$ cat src/rtl/rv32_pipe_pkg.sv
// Shared decode helpers and encodings for the rv32 pipeline control chain.
package rv32_pipe_pkg;

    localparam logic [6:0] OPC_LUI    = 7'b0110111;
    localparam logic [6:0] OPC_AUIPC  = 7'b0010111;
    localparam logic [6:0] OPC_JAL    = 7'b1101111;
    localparam logic [6:0] OPC_JALR   = 7'b1100111;
    localparam logic [6:0] OPC_BRANCH = 7'b1100011;
    localparam logic [6:0] OPC_LOAD   = 7'b0000011;
    localparam logic [6:0] OPC_STORE  = 7'b0100011;
    localparam logic [6:0] OPC_OP_IMM = 7'b0010011;
    localparam logic [6:0] OPC_OP     = 7'b0110011;

    localparam logic [31:0] NOP_INSTR = 32'h0000_0013;

    typedef enum logic [1:0] {
        FWD_RF  = 2'b00,
        FWD_ACC = 2'b01,
        FWD_WB  = 2'b10
    } fwd_sel_e;

    function automatic logic [4:0] rd_of(input logic [31:0] instr);
        return instr[11:7];
    endfunction

    function automatic logic [4:0] rs1_of(input logic [31:0] instr);
        return instr[19:15];
    endfunction

    function automatic logic [4:0] rs2_of(input logic [31:0] instr);
        return instr[24:20];
    endfunction

    function automatic logic is_load(input logic [31:0] instr);
        return instr[6:0] == OPC_LOAD;
    endfunction

    // x0 is never a real destination, so rd == 0 counts as no write.
    function automatic logic writes_rd(input logic [31:0] instr);
        logic wr;
        wr = instr[6:0] inside {OPC_LUI, OPC_AUIPC, OPC_JAL,
                                OPC_JALR, OPC_OP, OPC_OP_IMM,
                                OPC_LOAD};
        return wr && (instr[11:7] != 5'd0);
    endfunction

    function automatic logic uses_rs1(input logic [31:0] instr);
        return !(instr[6:0] inside {OPC_LUI, OPC_AUIPC, OPC_JAL});
    endfunction

    function automatic logic uses_rs2(input logic [31:0] instr);
        return instr[6:0] inside {OPC_OP, OPC_STORE, OPC_BRANCH};
    endfunction

endpackage

$ cat src/rtl/pipe_hazard_ctl_stage_reg.sv
// One pipeline stage: instruction register plus valid bit.
module pipe_stage_reg
    import rv32_pipe_pkg::*;
#(
    parameter int              ILEN = 32,
    parameter logic [ILEN-1:0] NOP  = ILEN'(NOP_INSTR)
) (
    input  logic            clk,
    input  logic            rst,
    input  logic            load,
    input  logic            bubble,
    input  logic [ILEN-1:0] d,
    input  logic            d_valid,
    output logic [ILEN-1:0] q,
    output logic            valid
);

    // Bubble beats load; neither means hold.
    always_ff @(posedge clk or negedge rst) begin
        if (!rst) begin
            q     <= NOP;
            valid <= 1'b0;
        end else if (bubble) begin
            q     <= NOP;
            valid <= 1'b0;
        end else if (load) begin
            q     <= d;
            valid <= d_valid;
        end
    end

endmodule

$ cat src/rtl/pipe_hazard_ctl.sv
// DE/EXE/ACC/WB control chain with hazard detection,
// forwarding selects and saturating stall/flush counters.
module pipe_hazard_ctl
    import rv32_pipe_pkg::*;
#(
    parameter int              ILEN   = 32,
    parameter bit              FWD_EN = 1'b1,
    parameter logic [ILEN-1:0] NOP    = ILEN'(NOP_INSTR),
    parameter int              CNT_W  = 16
) (
    input  logic             clk,
    input  logic             rst,
    input  logic [ILEN-1:0]  instr_if,
    input  logic             if_valid,
    input  logic             br_taken,
    output logic [ILEN-1:0]  instr_de,
    output logic [ILEN-1:0]  instr_exe,
    output logic [ILEN-1:0]  instr_acc,
    output logic [ILEN-1:0]  instr_wb,
    output logic             valid_de,
    output logic             valid_exe,
    output logic             valid_acc,
    output logic             valid_wb,
    output logic             stall_pc,
    output logic             flush,
    output logic [1:0]       fwd_a_sel,
    output logic [1:0]       fwd_b_sel,
    output logic             reg_wen,
    output logic [CNT_W-1:0] stall_cnt,
    output logic [CNT_W-1:0] flush_cnt
);

    logic [31:0] i_de, i_exe, i_acc, i_wb;
    logic        de_rs1, de_rs2;
    logic        exe_wr, acc_wr, wb_wr;
    logic        exe_ld, acc_fwd;
    logic        hit_exe, hit_acc;
    logic        stall;
    logic [ILEN-1:0] de_d;
    fwd_sel_e    fwd_a, fwd_b;

    assign i_de  = instr_de[31:0];
    assign i_exe = instr_exe[31:0];
    assign i_acc = instr_acc[31:0];
    assign i_wb  = instr_wb[31:0];

    assign de_rs1 = valid_de  & uses_rs1(i_de);
    assign de_rs2 = valid_de  & uses_rs2(i_de);
    assign exe_wr = valid_exe & writes_rd(i_exe);
    assign acc_wr = valid_acc & writes_rd(i_acc);
    assign wb_wr  = valid_wb  & writes_rd(i_wb);
    assign exe_ld = is_load(i_exe);
    assign acc_fwd = acc_wr & ~is_load(i_acc);

    assign hit_exe = exe_wr &
        ((de_rs1 & (rs1_of(i_de) == rd_of(i_exe))) |
         (de_rs2 & (rs2_of(i_de) == rd_of(i_exe))));
    assign hit_acc = acc_wr &
        ((de_rs1 & (rs1_of(i_de) == rd_of(i_acc))) |
         (de_rs2 & (rs2_of(i_de) == rd_of(i_acc))));

    // WB is write-through, so only EXE/ACC can block DE.
    assign stall = FWD_EN ? (hit_exe & exe_ld)
                          : (hit_exe | hit_acc);

    assign flush    = br_taken & valid_exe;
    assign stall_pc = stall & ~flush;
    assign reg_wen  = wb_wr;
    assign de_d     = if_valid ? instr_if : NOP;

    always_comb begin
        fwd_a = FWD_RF;
        fwd_b = FWD_RF;
        if (FWD_EN) begin
            if (acc_fwd && rd_of(i_acc) == rs1_of(i_exe))
                fwd_a = FWD_ACC;
            else if (wb_wr && rd_of(i_wb) == rs1_of(i_exe))
                fwd_a = FWD_WB;
            if (acc_fwd && rd_of(i_acc) == rs2_of(i_exe))
                fwd_b = FWD_ACC;
            else if (wb_wr && rd_of(i_wb) == rs2_of(i_exe))
                fwd_b = FWD_WB;
        end
    end

    assign fwd_a_sel = fwd_a;
    assign fwd_b_sel = fwd_b;

    pipe_stage_reg #(.ILEN(ILEN), .NOP(NOP)) u_de (
        .clk     (clk),
        .rst     (rst),
        .load    (~stall),
        .bubble  (flush),
        .d       (de_d),
        .d_valid (if_valid),
        .q       (instr_de),
        .valid   (valid_de)
    );

    pipe_stage_reg #(.ILEN(ILEN), .NOP(NOP)) u_exe (
        .clk     (clk),
        .rst     (rst),
        .load    (1'b1),
        .bubble  (flush | stall),
        .d       (instr_de),
        .d_valid (valid_de),
        .q       (instr_exe),
        .valid   (valid_exe)
    );

    pipe_stage_reg #(.ILEN(ILEN), .NOP(NOP)) u_acc (
        .clk     (clk),
        .rst     (rst),
        .load    (1'b1),
        .bubble  (1'b0),
        .d       (instr_exe),
        .d_valid (valid_exe),
        .q       (instr_acc),
        .valid   (valid_acc)
    );

    pipe_stage_reg #(.ILEN(ILEN), .NOP(NOP)) u_wb (
        .clk     (clk),
        .rst     (rst),
        .load    (1'b1),
        .bubble  (1'b0),
        .d       (instr_acc),
        .d_valid (valid_acc),
        .q       (instr_wb),
        .valid   (valid_wb)
    );

    always_ff @(posedge clk or negedge rst) begin
        if (!rst) begin
            stall_cnt <= '0;
            flush_cnt <= '0;
        end else begin
            if (stall_pc && stall_cnt != '1)
                stall_cnt <= stall_cnt + 1'b1;
            if (flush && flush_cnt != '1)
                flush_cnt <= flush_cnt + 1'b1;
        end
    end

endmodule

$ cat config.mk
export PLATFORM = asap7
export DESIGN_NAME = pipe_hazard_ctl
export DESIGN_NICKNAME = d
export VERILOG_FILES = /design/src/rtl/rv32_pipe_pkg.sv /design/src/rtl/pipe_hazard_ctl_stage_reg.sv /design/src/rtl/pipe_hazard_ctl.sv
export SDC_FILE = /design/constraint.sdc
export NUM_CORES = 1
export LEC_CHECK = 0
export ABC_AREA = 1
export BUFFER_PORTS_ARGS = -buffer_cell BUFx4_ASAP7_75t_R
export CAP_MARGIN = 20
export CORE_MARGIN = 1
export CORE_UTILIZATION = 50
export CORNER = TC
export DETAILED_ROUTE_END_ITERATION = 8
export PLACE_DENSITY = 0.76
export SETUP_SLACK_MARGIN = 30.0
export SYNTH_ARGS = -nofsm -noshare
export SYNTH_HDL_FRONTEND = slang
export SYNTH_SLANG_ARGS = --single-unit
export TNS_END_PERCENT = 5
$ cat constraint.sdc
# times in ps, capacitances in fF
create_clock -name clk -period 490 [get_ports clk]
set_input_delay 24.5 -clock clk [delete_from_list [all_inputs] [get_ports clk]]
set_output_delay 24.5 -clock clk [all_outputs]
set_load 10 [all_outputs]
==> metrics.txt, run 1 <==
vias in the first global route=7469; clock insertion delay at the later pin of the skew report=88 ps; simple-gate share of the synthesized area=0.1926; crit-path cells=XOR2x2, NOR2x1, NAND3x1, NOR2x1, OAI21x1, NOR2x2, BUFx4; initial DRC count=130; share of layout cells above drive strength 1=0.3485; post-CTS sizing=0; Crit path required time=466 ps; Worst R2R End=u_de.q[18]; total track usage=0.09745; largest net degree at the start of global routing=58; Routed Antenna Nets=0; main combinational cell family by area after synthesis=simple AND/OR/NAND/NOR gates; post-synthesis xor/xnor area fraction=0.08225; Placed Area=143.7 sq um; WL final=2298 um; most used cell, CP=NOR2x1; fin crit share=0.8877; hold buffers post-CTS=99; Yosys Warn Count=1; # rows=55; setup TNS=0 ps; DRT Pass-1 Iters=4; status=finished, final reports clean; Leak=0.1181 uW; mapped cell area=114.2 sq um; CP max stage delay=84 ps; crit path buf inv count=1; Die ar.=292.8 sq um; H-Tree Depth=4; Setup violations, final=0; Die Height=17.11 um; Max Slew Vio Count=0; skew final=8.029 ps; Fmax achieved=2299 MHz; CTS tree=built; ant diodes=0; Worst path top cell family by delay=simple AND/OR/NAND/NOR gates; Cell Pwr Density=6098 nW/um^2; WL M2=825 um; M3 wire length=1150 um; Setup Fix Bufs, Post-CTS=0; synthesis-stage register bit count=164; Worst Path Arrival=410 ps; maximum VDD drop=2.378 mV; hold endpoint=u_de.valid; via count=7847; Yosys top cell area share=0.5446; DR WL/cell=1.714 um; worst reg2reg path depth=9; Starting Density=0.5103; Min-Delay Path Class=in2reg; clk buf depth=2; Core Region=223.7 sq um; GPL Wtd Cong=0.5476; r2r setup slk=91 ps; worst slew pin tran=255.3 ps; Final nets=1254; port bufs=206; Setup crit end kind=output pin; Setup crit start kind=flop; slew margin rel.=0.2023; Vias per Instance=5.852; synth top area cells=DFFASRHQNx1 54%, INVx1 7.4%, OAI21x1 6.6%; unrepaired setup endpoints after global routing=no; fin crit period=435.0 ps; Yosys cell types=34; Worst-path clk slew=20 ps; post-synthesis adder-cell area fraction=0; synthesized instance count=744; maximum capacitance violations=0; cts bufs inserted=17; Critical path origin=u_exe.q[7]; total gr overflow=0; largest area contributor in the netlist=DFFASRHQNx1; Final Cell Area=157.7 sq um; hold path depth=5; sequential share of the synthesized area=0.5446; compound-gate portion of the synthesized area=0.07676; Power Total=961.9 uW; sinks on the clock net=164; routed wl M4=223 um; CP max FO=21; Reg-to-Reg Start=u_exe.q[7]; HP Start=if_valid; # IOs=207; Crit Path Category=reg2out; syn_area_per_cell=0.1534 sq um; first-pass GRT wire length=3707 um; Final Hold Viols=0; DRC=0; HPWL after DPL=1687 um; Worst path slowest cell=DFFASRHQNx1; P&R area growth vs syn=38.17%; clk root buf=BUFx4; Die X=17.11 um
## registers in the layout (all words and copies together), names as in the netlist
name and cells:
u_exe.q 32, u_de.q 32, flush_cnt 16, stall_cnt 16
u_de.valid 1, u_wb.valid 1, u_exe.valid 1, u_acc.q 32
u_wb.q 32, u_acc.valid 1
## logic make-up (layout without fill, tap and decap cells)
family,after synthesis,in the layout
and+or+nand+nor,215,215
other,1,164
AOI/OAI and AO/OA,76,76
buffers and inverters,230,554
xor gates and xnor gates,58,58
DFF,164,164
## power breakdown
part	total, uW	internal (uW)	switching (uW)	leakage, uW
Clock	354	169	185	0.00757
Combinational	284	101	183	0.0845
Sequential	324	303	20.8	0.0261
Total	962	573	389	0.118
## cells in the final DEF (no fill, tap or decap), types with 3 or more instances in the layout
cell type,instances
BUFx4,206
INVx1,194
DFFASRHQNx1,164
TIEHIx1,164
BUFx2,103
NAND2x1,77
OAI21x1,65
XOR2x2,41
NOR2x1,41
AND3x1,37
NAND3x1,24
BUFx10,16
INVx2,11
XNOR2x2,11
AND4x1,8
AND2x2,6
NOR3x1,6
BUFx3,6
NAND2x2,4
AOI21x1,4
XOR2x1,4
AO21x1,3
OR5x1,3
OA21x2,3
INVx5,3
INVx8,3
## area by class of cell
class,instances,area (sq um)
timing repair buffer,315,29.15
clock buffer,18,3.441
inverter,207,9.273
multi-input combinational,349,40.14
clock inverter,14,3.193
tap,110,3.208
tie,164,7.173
fill,1116,65.99
sequential,164,62.17
## routing by layer
| metal | up-vias | part of all wire | GRT usage |
|---|---|---|---|
| M1 | 2968 | - | - |
| M4 | 124 | 0.097 | 0.03292 |
| M6 | 0 | 0 | 0 |
| M7 | - | 0 | 0 |
| M2 | 4268 | 0.36 | 0.2170 |
| M5 | 0 | 0.043 | 0.03364 |
| M3 | 487 | 0.50 | 0.1963 |
## per-stage QoR
| stage | cells | utilization | hold WS [ps] | worst slack (ps) |
|---|---|---|---|---|
| after floorplan | 907 | - | -2.168 | 154.4 |
| after global placement | 1207 | 0.6422 | 48.69 | 104.9 |
| after detailed placement | 1207 | 0.6422 | 48.95 | 101.2 |
| after CTS | 1338 | 0.7041 | 0.1131 | 54.01 |
| after global routing | 1341 | 0.7051 | 1.205 | 34.71 |
| final | 1341 | 0.7051 | 2.261 | 55.05 |
## worst max-delay path by stage
stage / endpoint / slack (ps) / depth (start not counted)
finish: stall_pc / 55 / 7
global route: stall_pc / 35 / 7
CTS: stall_pc / 54 / 7
detailed placement: u_de.q[17] / 101 / 9
global placement: u_de.q[19] / 105 / 9
floorplan: flush_cnt[13] / 154 / 7
## worst register-to-register path: cells and delay by family (launching register included)
family / cells / stage delay [ps]
flops: 1 / 83
compound gates: 2 / 61
xor+xnor: 1 / 31
simple gates: 5 / 188
buf+inv: 1 / 11
## synthesized netlist by cell type
cell	n
INVx3	2
BUFx2	8
OAI21x1	65
INVx2	11
TIEHIx1	1
AND3x1	37
NOR2x2	1
BUFx4f	2
BUFx6f	4
AO21x1	3
OR4x1	1
BUFx3	7
NOR3x1	6
XOR2x2	41
XNOR2x1	2
OR5x1	3
NAND3x1	24
XNOR2x2	11
INVx1	194
DFFASRHQNx1	164
OA21x2	3
OR3x1	2
NAND3x2	2
NAND2x2	4
NAND2x1	77
AOI21x1	4
AND3x2	1
AND5x1	2
XOR2x1	4
AND4x1	8
NOR2x1	41
AO221x1	1
AND2x2	6
BUFx12f	2
(Power assumes the default switching activity.)
==> run 2, diff against run 1 <==
- CELL_PAD_IN_SITES_DETAIL_PLACEMENT: default -> 0
- CELL_PAD_IN_SITES_GLOBAL_PLACEMENT: default -> 1
- CORE_UTILIZATION: 50 -> 47
- PLACE_DENSITY: 0.76 -> default
- PLACE_DENSITY_LB_ADDON: default -> 0.1
==> run 2 against run 1 <==
Global-route usage is 0.58 points lower; combinational power about the same; cell count barely moved; sequential power about the same; wire length shrank 0.91%; worst setup slack better by 15 ps; largest cell class unchanged; highest routed layer unchanged.
==> metrics.txt, run 2 (same netlist as run 1, synthesis figures left out) <==
Critical path origin=u_exe.q[11]; Max Slew Vio Count=0 (unchanged); Crit path required time=466 ps (about the same); worst reg2reg path depth=9 (unchanged); Core Region=239.3 sq um (+7.0%); unrepaired setup endpoints after global routing=no; HPWL after DPL=1678 um (-0.54%); clk root buf=BUFx4; share of layout cells above drive strength 1=0.3458 (-0.002657); DRT Pass-1 Iters=3 (-1); Setup crit start kind=flop; Setup Fix Bufs, Post-CTS=0 (unchanged); hold path depth=5 (unchanged); WL final=2277 um (-0.91%); Die ar.=309.2 sq um (+5.6%); Final nets=1249 (-0.40%); worst slew pin tran=231.9 ps (-23.37 ps); Die Height=17.59 um (+2.8%); Worst Path Arrival=395 ps (-15 ps); largest net degree at the start of global routing=69 (+19%); Routed Antenna Nets=0 (unchanged); Setup crit end kind=output pin; Fmax achieved=2382 MHz (+3.6%); CP max FO=16 (-24%); port bufs=206 (unchanged); # IOs=207 (unchanged); DRC=0 (unchanged); clk buf depth=2 (unchanged); post-CTS sizing=0 (unchanged); cts bufs inserted=17 (unchanged); HP Start=instr_if[0]; hold endpoint=u_de.q[0]; Reg-to-Reg Start=u_exe.q[7]; GPL Wtd Cong=0.5341 (-2.5%); total track usage=0.09164 (-0.005810); Vias per Instance=5.759 (-1.6%); Hold Slack=6.396 ps (+4.135 ps); Final Hold Viols=0 (unchanged); DR WL/cell=1.699 um (-0.84%); skew final=5.773 ps (-2.256 ps); Setup violations, final=0 (unchanged); Die X=17.59 um (+2.8%); maximum VDD drop=2.847 mV (+20%); commonest cells after routing, fill and taps aside=206 x BUFx4, 194 x INVx1, 164 x DFFASRHQNx1, 164 x TIEHIx1, 99 x BUFx2; first-pass GRT wire length=3597 um (-3.0%); P&R area growth vs syn=37.04%; setup TNS=0 ps (unchanged); clock insertion delay at the later pin of the skew report=84 ps (-4 ps); maximum capacitance violations=0 (unchanged); initial DRC count=102 (-22%); Min-Delay Path Class=in2reg; most common cell after layout, fill and taps aside=BUFx4; fin crit share=0.8569 (-0.03072); Leak=0.1173 uW (-0.70%); Crit Path Category=reg2out; Starting Density=0.4770 (-0.03329); H-Tree Depth=4 (unchanged); sinks on the clock net=164 (unchanged); vias in the first global route=7314 (-2.1%); post-layout util=0.6536 (-0.05142); r2r setup slk=95 ps (+4 ps); pre-CTS WS=99.19 ps (-2.007 ps); slew margin rel.=0.2753 (+0.07303); ant diodes=0 (unchanged); # rows=57 (+3.6%); Power Total=939.7 uW (-2.3%); status=finished, final reports clean; Worst-path clk slew=16 ps (-3 ps); Cell Pwr Density=6007 nW/um^2 (-1.5%); fin crit period=419.9 ps (-15.05 ps); total gr overflow=0 (unchanged); via count=7717 (-1.7%); Worst R2R End=u_de.q[18]; Setup WS post-layout=70.10 ps (+15.05 ps); CTS tree=built
[run 2: cell types whose count changed in the layout (fill, tap and decap cells not counted), moves of 2 or more]
cell / before / now
CKINVDCx8: 2 / 0
INVx3: 2 / 4
BUFx2: 103 / 99
INVx4: 0 / 3
BUFx3: 6 / 4
INVx6: 1 / 3
INVx8: 3 / 1
[run 2: repair_timing]
item | in CTS | in global routing
hold buffers | 96 | 2
hold endpoints to repair | 124 | 2
endpoints found under the setup margin | 0 | 0
[run 2: how the worst max path moves through the flow]
stage / slack, ps / cells past startpoint / to
3_3_place_gp: 102 / 9 / u_de.q[17]
5_1_grt: 47 / 7 / stall_pc
6_report: 70 / 7 / stall_pc
4_1_cts: 69 / 7 / stall_pc
2_1_floorplan: 154 / 7 / flush_cnt[13]
3_5_place_dp: 99 / 9 / u_de.q[18]
[run 2: worst max-delay path: stages (launching register included)]
cell and delay, ps:
DFFASRHQNx1 85, XOR2x2 47, NOR2x1 13, NAND3x1 17, NOR2x1 14, OAI21x1 21
NOR2x2 44, BUFx4 61
[run 2: metrics by stage]
stage	instances	instance area, sq um
floorplan	907	121.3
global placement	1210	143.8
detailed placement	1210	143.8
CTS	1338	156.3
global route	1340	156.4
finish	1340	156.4
[run 2: per-layer routing]
metal | wire length (um) | GRT usage | up-vias
M7 | 0 | 0 | -
M6 | 0 | 0 | 0
M5 | 123 | 0.03213 | 0
M4 | 210 | 0.03131 | 121
M3 | 1108 | 0.1836 | 395
M2 | 835 | 0.2053 | 4241
M1 | - | - | 2960
[run 2: layout make-up]
| cell class | instances | area [sq um] |
|---|---|---|
| clock buffers | 18 | 3.441 |
| clock inverters | 14 | 2.100 |
| fillers | 1358 | 82.90 |
| inverters | 207 | 9.273 |
| multi-input cells | 349 | 40.14 |
| flip-flops and latches | 164 | 62.17 |
| well taps | 114 | 3.324 |
| tie cells | 164 | 7.173 |
| repair buffers | 310 | 28.82 |
[run 2: where the power goes]
part / internal, uW / switching [uW]
sequential: 303 / 20.6
combinational: 101 / 182
clock: 162 / 171
